<file path="src/rtl/bridge_req_arbiter.sv">
// Round-robin arbiter that funnels NUM_REQ requester buses onto one downstream
// request/read-data port, one transfer at a time, with a read-wait timeout.
module bridge_req_arbiter #(
  parameter int unsigned NUM_REQ    = 2,
  parameter int unsigned DATA_WIDTH = 32,
  parameter int unsigned ADDR_WIDTH = 32,
  parameter int unsigned TIMEOUT    = 255
) (
  input  logic                            i_clk_ahb,
  input  logic                            i_rst_ahb,
  input  logic [NUM_REQ-1:0]              i_req_valid,
  input  logic [NUM_REQ-1:0]              i_req_rd0_wr1,
  input  logic [NUM_REQ*ADDR_WIDTH-1:0]   i_req_addr,
  input  logic [NUM_REQ*DATA_WIDTH-1:0]   i_req_wr_data,
  output logic [NUM_REQ-1:0]              o_req_ready,
  output logic [NUM_REQ-1:0]              o_req_rd_valid,
  output logic [NUM_REQ-1:0]              o_req_err,
  output logic [DATA_WIDTH-1:0]           o_req_rd_data,
  output logic                            o_valid,
  output logic                            o_rd0_wr1,
  output logic [ADDR_WIDTH-1:0]           o_addr,
  output logic [DATA_WIDTH-1:0]           o_wr_data,
  input  logic                            i_ready,
  input  logic                            i_rd_valid,
  input  logic [DATA_WIDTH-1:0]           i_rd_data
);

  localparam int unsigned IDX_W = (NUM_REQ > 2) ? 2 : 1;
  localparam int unsigned CNT_W = 8;
  localparam logic [CNT_W-1:0] CNT_LAST = CNT_W'(TIMEOUT - 1);
  localparam logic [IDX_W-1:0] IDX_LAST = IDX_W'(NUM_REQ - 1);

  typedef enum logic [1:0] {
    ST_IDLE    = 2'd0,
    ST_ISSUE   = 2'd1,
    ST_WAIT_RD = 2'd2
  } state_e;

  state_e            state_q, state_d;
  logic [IDX_W-1:0]  gnt_q, gnt_d;
  logic [IDX_W-1:0]  ptr_q, ptr_d;
  logic [CNT_W-1:0]  cnt_q, cnt_d;

  logic [ADDR_WIDTH-1:0] addr_arr  [NUM_REQ];
  logic [DATA_WIDTH-1:0] wdata_arr [NUM_REQ];

  logic              rr_found;
  logic [IDX_W-1:0]  rr_idx;
  logic [IDX_W-1:0]  rr_cand;

  logic              ready_c;
  logic              rd_valid_c;
  logic              err_c;

  always_comb begin
    for (int unsigned i = 0; i < NUM_REQ; i++) begin
      addr_arr[i]  = i_req_addr[i*ADDR_WIDTH +: ADDR_WIDTH];
      wdata_arr[i] = i_req_wr_data[i*DATA_WIDTH +: DATA_WIDTH];
    end
  end

  // First valid requester at or after the priority pointer, wrapping.
  always_comb begin
    rr_found = 1'b0;
    rr_idx   = '0;
    rr_cand  = '0;
    for (int unsigned k = 0; k < NUM_REQ; k++) begin
      rr_cand = IDX_W'((32'(ptr_q) + k) % NUM_REQ);
      if (!rr_found && i_req_valid[rr_cand]) begin
        rr_found = 1'b1;
        rr_idx   = rr_cand;
      end
    end
  end

  always_ff @(posedge i_clk_ahb or posedge i_rst_ahb) begin
    if (i_rst_ahb) begin
      state_q <= ST_IDLE;
      gnt_q   <= '0;
      ptr_q   <= '0;
      cnt_q   <= '0;
    end else begin
      state_q <= state_d;
      gnt_q   <= gnt_d;
      ptr_q   <= ptr_d;
      cnt_q   <= cnt_d;
    end
  end

  always_comb begin
    state_d       = state_q;
    gnt_d         = gnt_q;
    ptr_d         = ptr_q;
    cnt_d         = cnt_q;
    o_valid       = 1'b0;
    o_rd0_wr1     = 1'b0;
    o_addr        = '0;
    o_wr_data     = '0;
    o_req_rd_data = '0;
    ready_c       = 1'b0;
    rd_valid_c    = 1'b0;
    err_c         = 1'b0;

    case (state_q)
      ST_IDLE: begin
        if (rr_found) begin
          gnt_d   = rr_idx;
          ptr_d   = (rr_idx == IDX_LAST) ? '0 : rr_idx + IDX_W'(1);
          state_d = ST_ISSUE;
        end
      end

      ST_ISSUE: begin
        o_valid   = i_req_valid[gnt_q];
        o_rd0_wr1 = i_req_rd0_wr1[gnt_q];
        o_addr    = addr_arr[gnt_q];
        o_wr_data = wdata_arr[gnt_q];
        if (!i_req_valid[gnt_q]) begin
          state_d = ST_IDLE;
        end else if (i_ready) begin
          ready_c = 1'b1;
          if (i_req_rd0_wr1[gnt_q]) begin
            state_d = ST_IDLE;
          end else if (i_rd_valid) begin
            rd_valid_c    = 1'b1;
            o_req_rd_data = i_rd_data;
            state_d       = ST_IDLE;
          end else begin
            cnt_d   = '0;
            state_d = ST_WAIT_RD;
          end
        end
      end

      ST_WAIT_RD: begin
        // Returned data beats the timeout when both land in the same cycle.
        if (i_rd_valid) begin
          rd_valid_c    = 1'b1;
          o_req_rd_data = i_rd_data;
          state_d       = ST_IDLE;
        end else if (cnt_q == CNT_LAST) begin
          err_c   = 1'b1;
          state_d = ST_IDLE;
        end else begin
          cnt_d = cnt_q + CNT_W'(1);
        end
      end

      default: state_d = ST_IDLE;
    endcase
  end

  assign o_req_ready    = ready_c    ? (NUM_REQ'(1) << gnt_q) : '0;
  assign o_req_rd_valid = rd_valid_c ? (NUM_REQ'(1) << gnt_q) : '0;
  assign o_req_err      = err_c      ? (NUM_REQ'(1) << gnt_q) : '0;

endmodule
</file>
<file path="config.mk">
export PLATFORM = ihp-sg13g2
export DESIGN_NAME = bridge_req_arbiter
export DESIGN_NICKNAME = d
export VERILOG_FILES = /design/src/rtl/bridge_req_arbiter.sv
export SDC_FILE = /design/constraint.sdc
export NUM_CORES = 1
export LEC_CHECK = 0
export ABC_CLOCK_PERIOD_IN_PS = 1430
export BUFFER_PORTS_ARGS = -buffer_cell sg13g2_buf_2
export CAP_MARGIN = 20
export CORE_ASPECT_RATIO = 1.5
export CORE_MARGIN = 18
export CORE_UTILIZATION = 32
export CTS_CLUSTER_SIZE = 5
export DETAILED_ROUTE_END_ITERATION = 6
export GPL_ROUTABILITY_DRIVEN = 0
export PLACE_DENSITY_LB_ADDON = 0.3
export SYNTH_ARGS = -nofsm -noshare
export SYNTH_HDL_FRONTEND = slang
export SYNTH_SLANG_ARGS = --single-unit
export TNS_END_PERCENT = 100
</file>
<file path="constraint.sdc">
create_clock -name i_clk_ahb -period 1.43 [get_ports i_clk_ahb]
set_clock_uncertainty 0.2 [all_clocks]
set_input_delay 0.286 -clock i_clk_ahb [delete_from_list [all_inputs] [get_ports i_clk_ahb]]
set_output_delay 0.286 -clock i_clk_ahb [all_outputs]
set_load 0.02 [all_outputs]
</file>
==> flow_summary_export.csv, run 1 <==
group,metric,value,unit
run_status,outcome,"finished with violations",
run_status,violations,"setup timing",
route,routed_wl,22.6,mm
setup_path,crit_type,"reg -> out",
setup_path,cp.required,940,ps
synthesis,synth.net_count,511,
route,drt_iter0_drc,469,
setup_path,crit_path_end_kind,"output port",
die,num_rows,33,
grt,grt_pass1_vias,3264,
timing,fanout_violations,0,
setup_path,crit_fanout,8,
run,max_cap_violations,0,
timing,rsz0062_at_grt,"true",
synthesis,avgSynthCellArea,9.85,µm²
synthesis,ys_types,20,
timing,period_minus_slack,1810,ps
pwr,pwr-share-seq,10.6,%
clock_network,cts_tree,"done",
clock_network,cts_root_buf,"buf_4",
die,num_tap_cells,0,
layout,diodes,0,
timing,worstMarginPinSlew,169,ps
timing,fmax,551,MHz
clock_network,clock-sinks,12,
clock_network,insertion_delay,170,ps
layout,area_growth_syn_to_layout,143,%
layout,nFillCells,398,
timing,postLayoutSetupSlackWorst,-383,ps
synthesis,synth_seq_cells,12,
layout,nets,844,
pwr,p_leak,263,nW
synthesis,syn_inst,343,
pwr,switching_share,45.0,%
clock_network,cts_buffers,3,
die,start_util,32.4,%
clock_network,clkSlewWorstSetupHoldPaths,40,ps
timing,period_share,127,%
layout,layout-drive-gt1-share,65.4,%
route,vias,4019,
timing,finalHoldViolCount,0,
grt,grtUsagemetal2,34.1,%
route,wl_per_cell,33.5,µm
grt,grt_util_all_layers,12.1,%
pwr,p_per_area,705,nW/µm²
timing,slew_violations,0,
synthesis,synthesis.area,3380,µm²
grt,grt_max_degree,9,
die,die_w,120,µm
timing,slew_headroom,93.3,%
pwr,clkPwrFrac,2.6,%
route,drtAntennaViolNets,0,
grt,grt_pass1_wl,25.6,mm
clock_network,hold_buffers,0,
timing,finalSetupViolations,101,
synthesis,yosysWarnings,1,
route,viasPerCell,5.96,
setup_path,start_kind,"flop",
synthesis,ys.flop_type,"dfrbpq_1",
pwr,ir_worst_vdd,7440,µV
die,dieArea,19400,µm²
placement,dpl.hpwl,14.7,mm
grt,top_usage_layer,"Metal2",
die,core-area,10400,µm²
grt,antenna_found_initial,0,
timing,hold_ws,97.2,ps
die,dieHeight,162,µm
route,dr.pass1.iters,5,
placement,io_buffers,271,
grt,gr-usage-metal3,15.1,%
die,pin_count,272,
min_path,min_path_type,"reg -> reg",
grt,grtUsagemetal4,1.39,%
route,drc,0,
clock_network,htreeDepth,1,
pwr,total_power,5.78,mW
setup_path,arrival,1330,ps
pwr,p_sw,2.60,mW
synthesis,synth_seq_area_share,17.4,%
clock_network,cts.path.max_buffers,2,
grt,grt-ovfl-total,0,
pwr,power.internal,3.18,mW
pwr,p_comb_share,86.7,%
-- worst max-delay path: stages, from the launching register on --
cell	delay, ps
dfrbpq_2	200
mux2_2	150
nand4_1	120
o21ai_1	120
and2_2	180
buf_8	110
buf_16	70
and2_2	120
buf_8	90
-- cells by family (layout without fill, tap and decap cells) --
kind of cell	Yosys count	in the layout	share of synthesized area (%)
AO/OA/AOI/OAI	86	86	23.4
buffers and inverters	38	369	9.99
flip-flops	12	12	17.4
multiplexers	3	3	1.66
AND/OR/NAND/NOR	204	204	47.6
-- cell usage after synthesis (4+ instances only) --
| cell | number | area [µm²] |
|---|---|---|
| dfrbpq_1 | 12 | 588 |
| nor2_1 | 9 | 65.3 |
| nor2b_1 | 5 | 45.4 |
| o21ai_1 | 10 | 90.7 |
| inv_1 | 11 | 59.9 |
| buf_8 | 5 | 118 |
| and2_1 | 37 | 336 |
| buf_1 | 22 | 160 |
| nand2_1 | 139 | 1010 |
| nand2b_1 | 4 | 36.3 |
| a21oi_1 | 73 | 662 |
-- state kept, by name, summed over array words and instances, names as in the netlist --
register	flops
gnt_q	1
cnt_q	8
state_q	2
ptr_q	1
-- timing repair --
item / 4_1_cts / 5_1_grt
setup buffers: 11 / 12
hold endpoints to repair: 0 / 0
setup endpoints to repair: 105 / 112
pin swaps: 8 / 35
resized for setup: 89 / 148
-- metal layers --
| layer | routed length [µm] | vias to the layer above |
|---|---|---|
| Metal3 | 8090 | 310 |
| Metal4 | 2330 | 6 |
| Metal2 | 12100 | 1912 |
| Metal5 | 41 | - |
| Metal1 | - | 1791 |
-- stage by stage --
step                      instances  instance area, µm²  util [%]  worst slack [ps]  TNS [ps]
after floorplan                 343                3440         -             -79.6     -2310
after global placement          649                6160      59.1              -288    -12810
after detailed placement        650                6170      59.2              -343    -14540
after CTS                       663                7040      67.6              -348    -19010
after global routing            674                8200      78.8              -475    -27220
final                           674                8200      78.8              -383    -19910
-- power by group through the flow --
stage | clock, mW | sequential (mW) | combinational, mW
2_1_floorplan | 0 | 0.617 | 1.67
3_3_place_gp | 0 | 0.611 | 2.96
3_5_place_dp | 0 | 0.613 | 3.02
4_1_cts | 0.155 | 0.613 | 3.45
5_1_grt | 0.167 | 0.622 | 5.24
6_report | 0.153 | 0.615 | 5.01
-- final timing paths --
check                           start                 to  slack, ps  depth (start not counted)
setup / recovery                gnt_q  o_req_rd_data[11]       -380                          8
hold / removal                  ptr_q              ptr_q        100                          1
setup reg to reg           state_q[0]           cnt_q[4]         40                          9
hold reg to reg                 ptr_q              ptr_q        100                          1
max in group asynchronous   i_rst_ahb           cnt_q[2]        590                          3
min in group asynchronous   i_rst_ahb           cnt_q[5]        220                          2
-- layout by cell type, fill, tap and decap left out, types with 3 or more instances in the layout --
cell type / count
a21oi_1: 38
a21oi_2: 35
and2_2: 35
buf_1: 29
buf_2: 221
buf_4: 11
buf_8: 95
dfrbpq_1: 10
inv_1: 10
nand2_1: 110
nand2_2: 29
nand2b_1: 3
nand3_1: 3
nor2_1: 4
nor2_2: 5
nor2b_1: 3
o21ai_1: 10
-- area by class of cell --
type / instances / area [µm²] / share of cell area, %
timing repair buffer: 355 / 4660 / 56.8
inverter: 11 / 61.7 / 0.752
clock buffer: 3 / 43.5 / 0.531
sequential: 12 / 591 / 7.21
multi-input combinational: 293 / 2840 / 34.7
Note: power is estimated with default switching activity, not from simulation.
==> run 2, diff against run 1 <==
--- a/config.mk
+++ b/config.mk
@@ -15,6 +15,7 @@
 export DETAILED_ROUTE_END_ITERATION = 6
 export GPL_ROUTABILITY_DRIVEN = 0
 export PLACE_DENSITY_LB_ADDON = 0.3
+export REMOVE_ABC_BUFFERS = 1
 export SYNTH_ARGS = -nofsm -noshare
 export SYNTH_HDL_FRONTEND = slang
 export SYNTH_SLANG_ARGS = --single-unit
==> run 2 against run 1 <==
Effect of this change: the run still ends with setup timing unresolved; clock-buffer cell count unchanged; largest cell class unchanged; final area increased by 9.6%; clock power increased by 3%; non-clock buffer count decreased by 1; global-route usage increased by 0.25 points; fmax decreased by 0.66%; utilization increased by 7.6 points; die area unchanged; combinational power increased by 23%; first-iteration DRC count decreased by 23%; largest power group unchanged.
==> flow_summary_export.csv, run 2 (same netlist as run 1, synthesis figures left out) <==
group,metric,value,unit
timing,slew_headroom,92.7,%
layout,largest_reg_flops,8,
setup_path,worst_r2r_path_depth,10,
grt,grt_util_all_layers,12.3,%
setup_path,worstReg2RegStart,"state_q[1]",
clock_network,clkSlewWorstSetupHoldPaths,50,ps
clock_network,cts_tree,"done",
pwr,ir_worst_vdd,12200,µV
setup_path,start_kind,"flop",
grt,grt_pass1_vias,3246,
die,start_util,32.4,%
die,num_tap_cells,0,
timing,finalHoldViolCount,0,
placement,dpl.hpwl,15.4,mm
run_status,violations,"setup timing",
timing,fanout_violations,0,
timing,worstMarginPinSlew,183,ps
setup_path,reg2reg_slack,-80,ps
clock_network,clock-sinks,12,
route,vias,4080,
timing,finalSetupViolations,113,
die,pin_count,272,
pwr,p_per_area,773,nW/µm²
layout,layout_commonest_cell,"buf_2",
route,wl_per_cell,35.6,µm
timing,slew_violations,0,
setup_path,crit_type,"reg -> out",
min_path,whs_endpoint,"ptr_q",
route,viasPerCell,6.06,
route,wl_metal3,8.37,mm
min_path,worstHoldPathCells,1,
run_status,outcome,"finished with violations",
route,dr.pass1.iters,4,
timing,hold_ws,109,ps
die,core-area,10400,µm²
run,max_cap_violations,0,
route,routed_wl,24.0,mm
die,num_rows,33,
setup_path,crit-reg2reg-capture,"state_q[1]",
placement,io_buffers,271,
timing,rsz0062_at_grt,"true",
min_path,min_path_type,"reg -> reg",
route,drt_iter0_drc,363,
placement,dp.cells,647,
clock_network,cts.path.max_buffers,2,
grt,grt-ovfl-total,0,
timing,period_minus_slack,1830,ps
placement,dpl_worst_slack,-369,ps
grt,grt_max_degree,9,
clock_network,htreeDepth,1,
route,drtAntennaViolNets,0,
clock_network,cts_buffers,3,
pwr,p_leak,246,nW
layout,area_growth_syn_to_layout,166,%
route,wl_metal2,12.9,mm
pwr,total_power,6.95,mW
layout,regMostFlops,"cnt_q",
layout,nets,843,
layout,top_regs,"cnt_q x8, state_q x2",
setup_path,crit_fanout,4,
clock_network,cts_root_buf,"buf_4",
setup_path,crit_path_end_kind,"output port",
clock_network,hold_buffers,0,
setup_path,cp.required,940,ps
layout,nFillCells,300,
layout,layout-drive-gt1-share,68.6,%
setup_path,arrival,1340,ps
layout,diodes,0,
layout,stdcell_count,673,
clock_network,insertion_delay,180,ps
grt,grt_pass1_wl,26.0,mm
timing,period_share,128,%
layout,mostFrequentLayoutCells,"201 x buf_2, 111 x buf_8, 84 x nand2_1, 55 x nand2_2, 47 x a21oi_2",
die,dieHeight,162,µm
min_path,min-delay-start,"ptr_q",
route,dr_wl_metal4,2.76,mm
die,dieArea,19400,µm²
grt,antenna_found_initial,0,
timing,fmax,548,MHz
die,die_w,120,µm
timing,postLayoutSetupSlackWorst,-396,ps
route,drc,0,
## run 2: cell count changes in the layout (fill, tap and decap cells not counted), sizes merged
cell and change:
buf -1
## run 2: timing repair
item	4_1_cts	5_1_grt
setup buffers	21	13
cloned	0	0
setup endpoints to repair	104	113
pin swaps	55	62
gates resized for setup	139	191
## run 2: metrics by stage
| step | instance area (µm²) | utilization (%) | TNS [ps] |
|---|---|---|---|
| final | 8990 | 86.3 | -24870 |
| after global routing | 8990 | 86.3 | -31060 |
| after CTS | 7480 | 71.8 | -18770 |
| after detailed placement | 6120 | 58.7 | -14780 |
| after global placement | 6120 | 58.7 | -14090 |
| after floorplan | 3100 | - | -103750 |
## run 2: area by class of cell
cell class	count	area, µm²	share of cell area (%)
clock buffer	3	43.5	0.484
inverter	11	90.7	1.01
multi-input combinational	293	2980	33.1
sequential	12	590	6.56
timing repair buffer	354	5290	58.9
## run 2: how the worst max path moves through the flow
stage	start	endpoint	slack, ps
6_report	gnt_q	o_req_rd_data[12]	-400
3_5_place_dp	i_req_valid[0]	o_req_rd_data[22]	-370
3_3_place_gp	i_req_valid[0]	o_req_rd_data[18]	-340
4_1_cts	gnt_q	o_req_rd_valid[0]	-360
2_1_floorplan	gnt_q	o_req_err[1]	-1030
5_1_grt	gnt_q	o_req_rd_data[7]	-450
## run 2: routing by layer
layer,track usage [%],share of wire (%)
Metal5,0,0.013
Metal2,34.8,54
Metal3,15.5,35
Metal4,1.32,12
## run 2: power by group
| group | switching (mW) | internal [mW] | total (mW) |
|---|---|---|---|
| registers | 0.0397 | 0.573 | 0.613 |
| logic | 2.80 | 3.38 | 6.18 |
| clock network | 0.0798 | 0.0775 | 0.157 |
| total | 2.92 | 4.03 | 6.95 |
## run 2: worst max-delay path, stage by stage, from the launching register on
cell and delay [ps]:
dfrbpq_2 200, buf_2 80, buf_8 80, mux2_1 170, o21ai_1 100, and2_2 160
buf_8 90, buf_2 80, and2_2 120, buf_8 80
==> run 3, diff against run 2 <==
--- a/config.mk
+++ b/config.mk
@@ -14,8 +14,9 @@
 export CTS_CLUSTER_SIZE = 5
 export DETAILED_ROUTE_END_ITERATION = 6
 export GPL_ROUTABILITY_DRIVEN = 0
-export PLACE_DENSITY_LB_ADDON = 0.3
+export PLACE_DENSITY = 0.78
 export REMOVE_ABC_BUFFERS = 1
+export SLEW_MARGIN = 15
 export SYNTH_ARGS = -nofsm -noshare
 export SYNTH_HDL_FRONTEND = slang
 export SYNTH_SLANG_ARGS = --single-unit
==> run 3 against run 2 <==
Effect of this change: the run still ends with setup timing unresolved; worst hold slack got worse by 13 ps; wire length decreased by 21%; clock power decreased by 3%; critical path depth decreased by 2; clock-buffer cell count unchanged; non-clock buffer count decreased by 13; sequential share of layout area increased by 1.7 points; sequential power about the same; fmax increased by 4.5%; critical endpoint is now o_req_rd_data[25]; sequential cell count unchanged; global-route usage decreased by 0.84 points.
==> flow_summary_export.csv, run 3 (same netlist as run 1, synthesis figures left out) <==
group,metric,value,unit
run_status,outcome,"finished with violations",
run_status,violations,"setup timing",
pwr,p_per_area,719,nW/µm²
layout,nets,830,
route,dr.pass1.iters,4,
setup_path,reg2reg_slack,-40,ps
pwr,p_leak,278,nW
layout,regMostFlops,"cnt_q",
min_path,whs_endpoint,"ptr_q",
grt,grt-ovfl-total,0,
min_path,min_path_type,"reg -> reg",
timing,slew_violations,0,
clock_network,cts.path.max_buffers,2,
timing,postLayoutSetupSlackWorst,-318,ps
clock_network,htreeDepth,1,
timing,finalHoldViolCount,0,
layout,top_regs,"cnt_q x8, state_q x2",
clock_network,cts_tree,"done",
setup_path,arrival,1260,ps
placement,io_buffers,271,
clock_network,cts_buffers,3,
placement,dpl.hpwl,15.7,mm
route,vias,3577,
clock_network,cts_root_buf,"buf_4",
timing,slew_headroom,92.9,%
min_path,worstHoldPathCells,1,
die,core-area,10400,µm²
layout,stdcell_count,660,
die,dieHeight,162,µm
clock_network,insertion_delay,170,ps
die,num_tap_cells,0,
grt,grt_pass1_wl,24.3,mm
clock_network,clkSlewWorstSetupHoldPaths,40,ps
setup_path,crit_fanout,7,
layout,layout_commonest_cell,"buf_2",
layout,mostFrequentLayoutCells,"265 x buf_2, 138 x nand2_1, 46 x a21oi_1, 41 x buf_8, 35 x and2_1",
route,routed_wl,18.9,mm
grt,grt_max_degree,9,
setup_path,crit_type,"reg -> out",
layout,largest_reg_flops,8,
die,start_util,32.4,%
pwr,ir_worst_vdd,12300,µV
setup_path,start_kind,"flop",
die,num_rows,33,
timing,rsz0062_at_grt,"true",
layout,diodes,0,
placement,dp.cells,649,
route,drtAntennaViolNets,0,
layout,layout-drive-gt1-share,54.5,%
setup_path,worstReg2RegStart,"state_q[1]",
grt,grt_util_all_layers,11.5,%
timing,fmax,572,MHz
grt,grt_pass1_vias,3127,
timing,worstMarginPinSlew,178,ps
route,drt_iter0_drc,289,
run,max_cap_violations,0,
placement,dpl_worst_slack,-361,ps
route,viasPerCell,5.42,
min_path,min-delay-start,"ptr_q",
setup_path,worst_r2r_path_depth,9,
grt,antenna_found_initial,0,
timing,tns,-12350,ps
timing,period_minus_slack,1750,ps
die,die_w,120,µm
clock_network,clock-sinks,12,
timing,period_share,122,%
route,wl_per_cell,28.7,µm
setup_path,cp.required,940,ps
die,dieArea,19400,µm²
timing,finalSetupViolations,100,
route,drc,0,
layout,area_growth_syn_to_layout,112,%
timing,fanout_violations,0,
setup_path,crit-reg2reg-capture,"cnt_q[6]",
setup_path,crit_path_end_kind,"output port",
clock_network,hold_buffers,0,
die,pin_count,272,
## run 3: cell types whose count changed in the layout (fill, tap and decap cells not counted), moves of 4 or more
| cell | change |
|---|---|
| buf_8 | -70 |
| buf_2 | +64 |
| nand2_1 | +54 |
| nand2_2 | -54 |
| a21oi_1 | +20 |
| a21oi_2 | -20 |
| and2_1 | +13 |
| and2_2 | -13 |
| buf_16 | -10 |
| buf_4 | +6 |
| nor2_1 | +4 |
| nor2_2 | -4 |
## run 3: area by class of cell
type	instances	area, µm²
clock buffers	3	43.5
fillers	539	3250
repair buffers	341	3840
multi-input cells	293	2630
flip-flops and latches	12	590
inverters	11	67.1
## run 3: worst max path at each step
stage                         startpoint                 to  slack (ps)
after floorplan                    gnt_q       o_req_err[1]       -1030
after global placement    i_req_valid[0]  o_req_rd_data[21]        -310
after detailed placement  i_req_valid[0]  o_req_rd_data[25]        -360
after CTS                          gnt_q  o_req_rd_data[23]        -320
after global routing               gnt_q  o_req_rd_data[23]        -430
final                              gnt_q  o_req_rd_data[25]        -320
## run 3: metal layers
layer	vias up	global-route usage (%)	wire length [µm]
Metal1	1751	-	-
Metal2	1638	31.1	10400
Metal3	188	16.3	7550
Metal4	0	0.265	1020
Metal5	-	0	0
## run 3: critical path, stage by stage (launching register included)
cell and delay (ps):
dfrbpq_2 200, buf_4 120, mux2_1 180, o21ai_1 90, and2_2 170, buf_2 130
and2_1 110, buf_2 100
## run 3: report_power, final
group	switching [mW]	internal, mW
clock	0.0754	0.0774
combinational	2.22	2.17
sequential	0.0391	0.573
## run 3: through the flow
stage	power, mW	hold WS (ps)	util, %	area, µm²
after global routing	5.43	112	68.8	7170
after detailed placement	3.77	87.2	58.9	6140
final	5.15	95.6	68.8	7170
after floorplan	2.21	61.9	-	3100
after global placement	3.73	85.0	58.9	6140
after CTS	4.52	99.0	64.1	6680
## run 3: repair_timing
action / in CTS / in global routing
gates resized for setup: 68 / 57
setup buffers: 6 / 5
setup endpoints to repair: 113 / 113
pin swaps: 6 / 13
cloned: 0 / 0
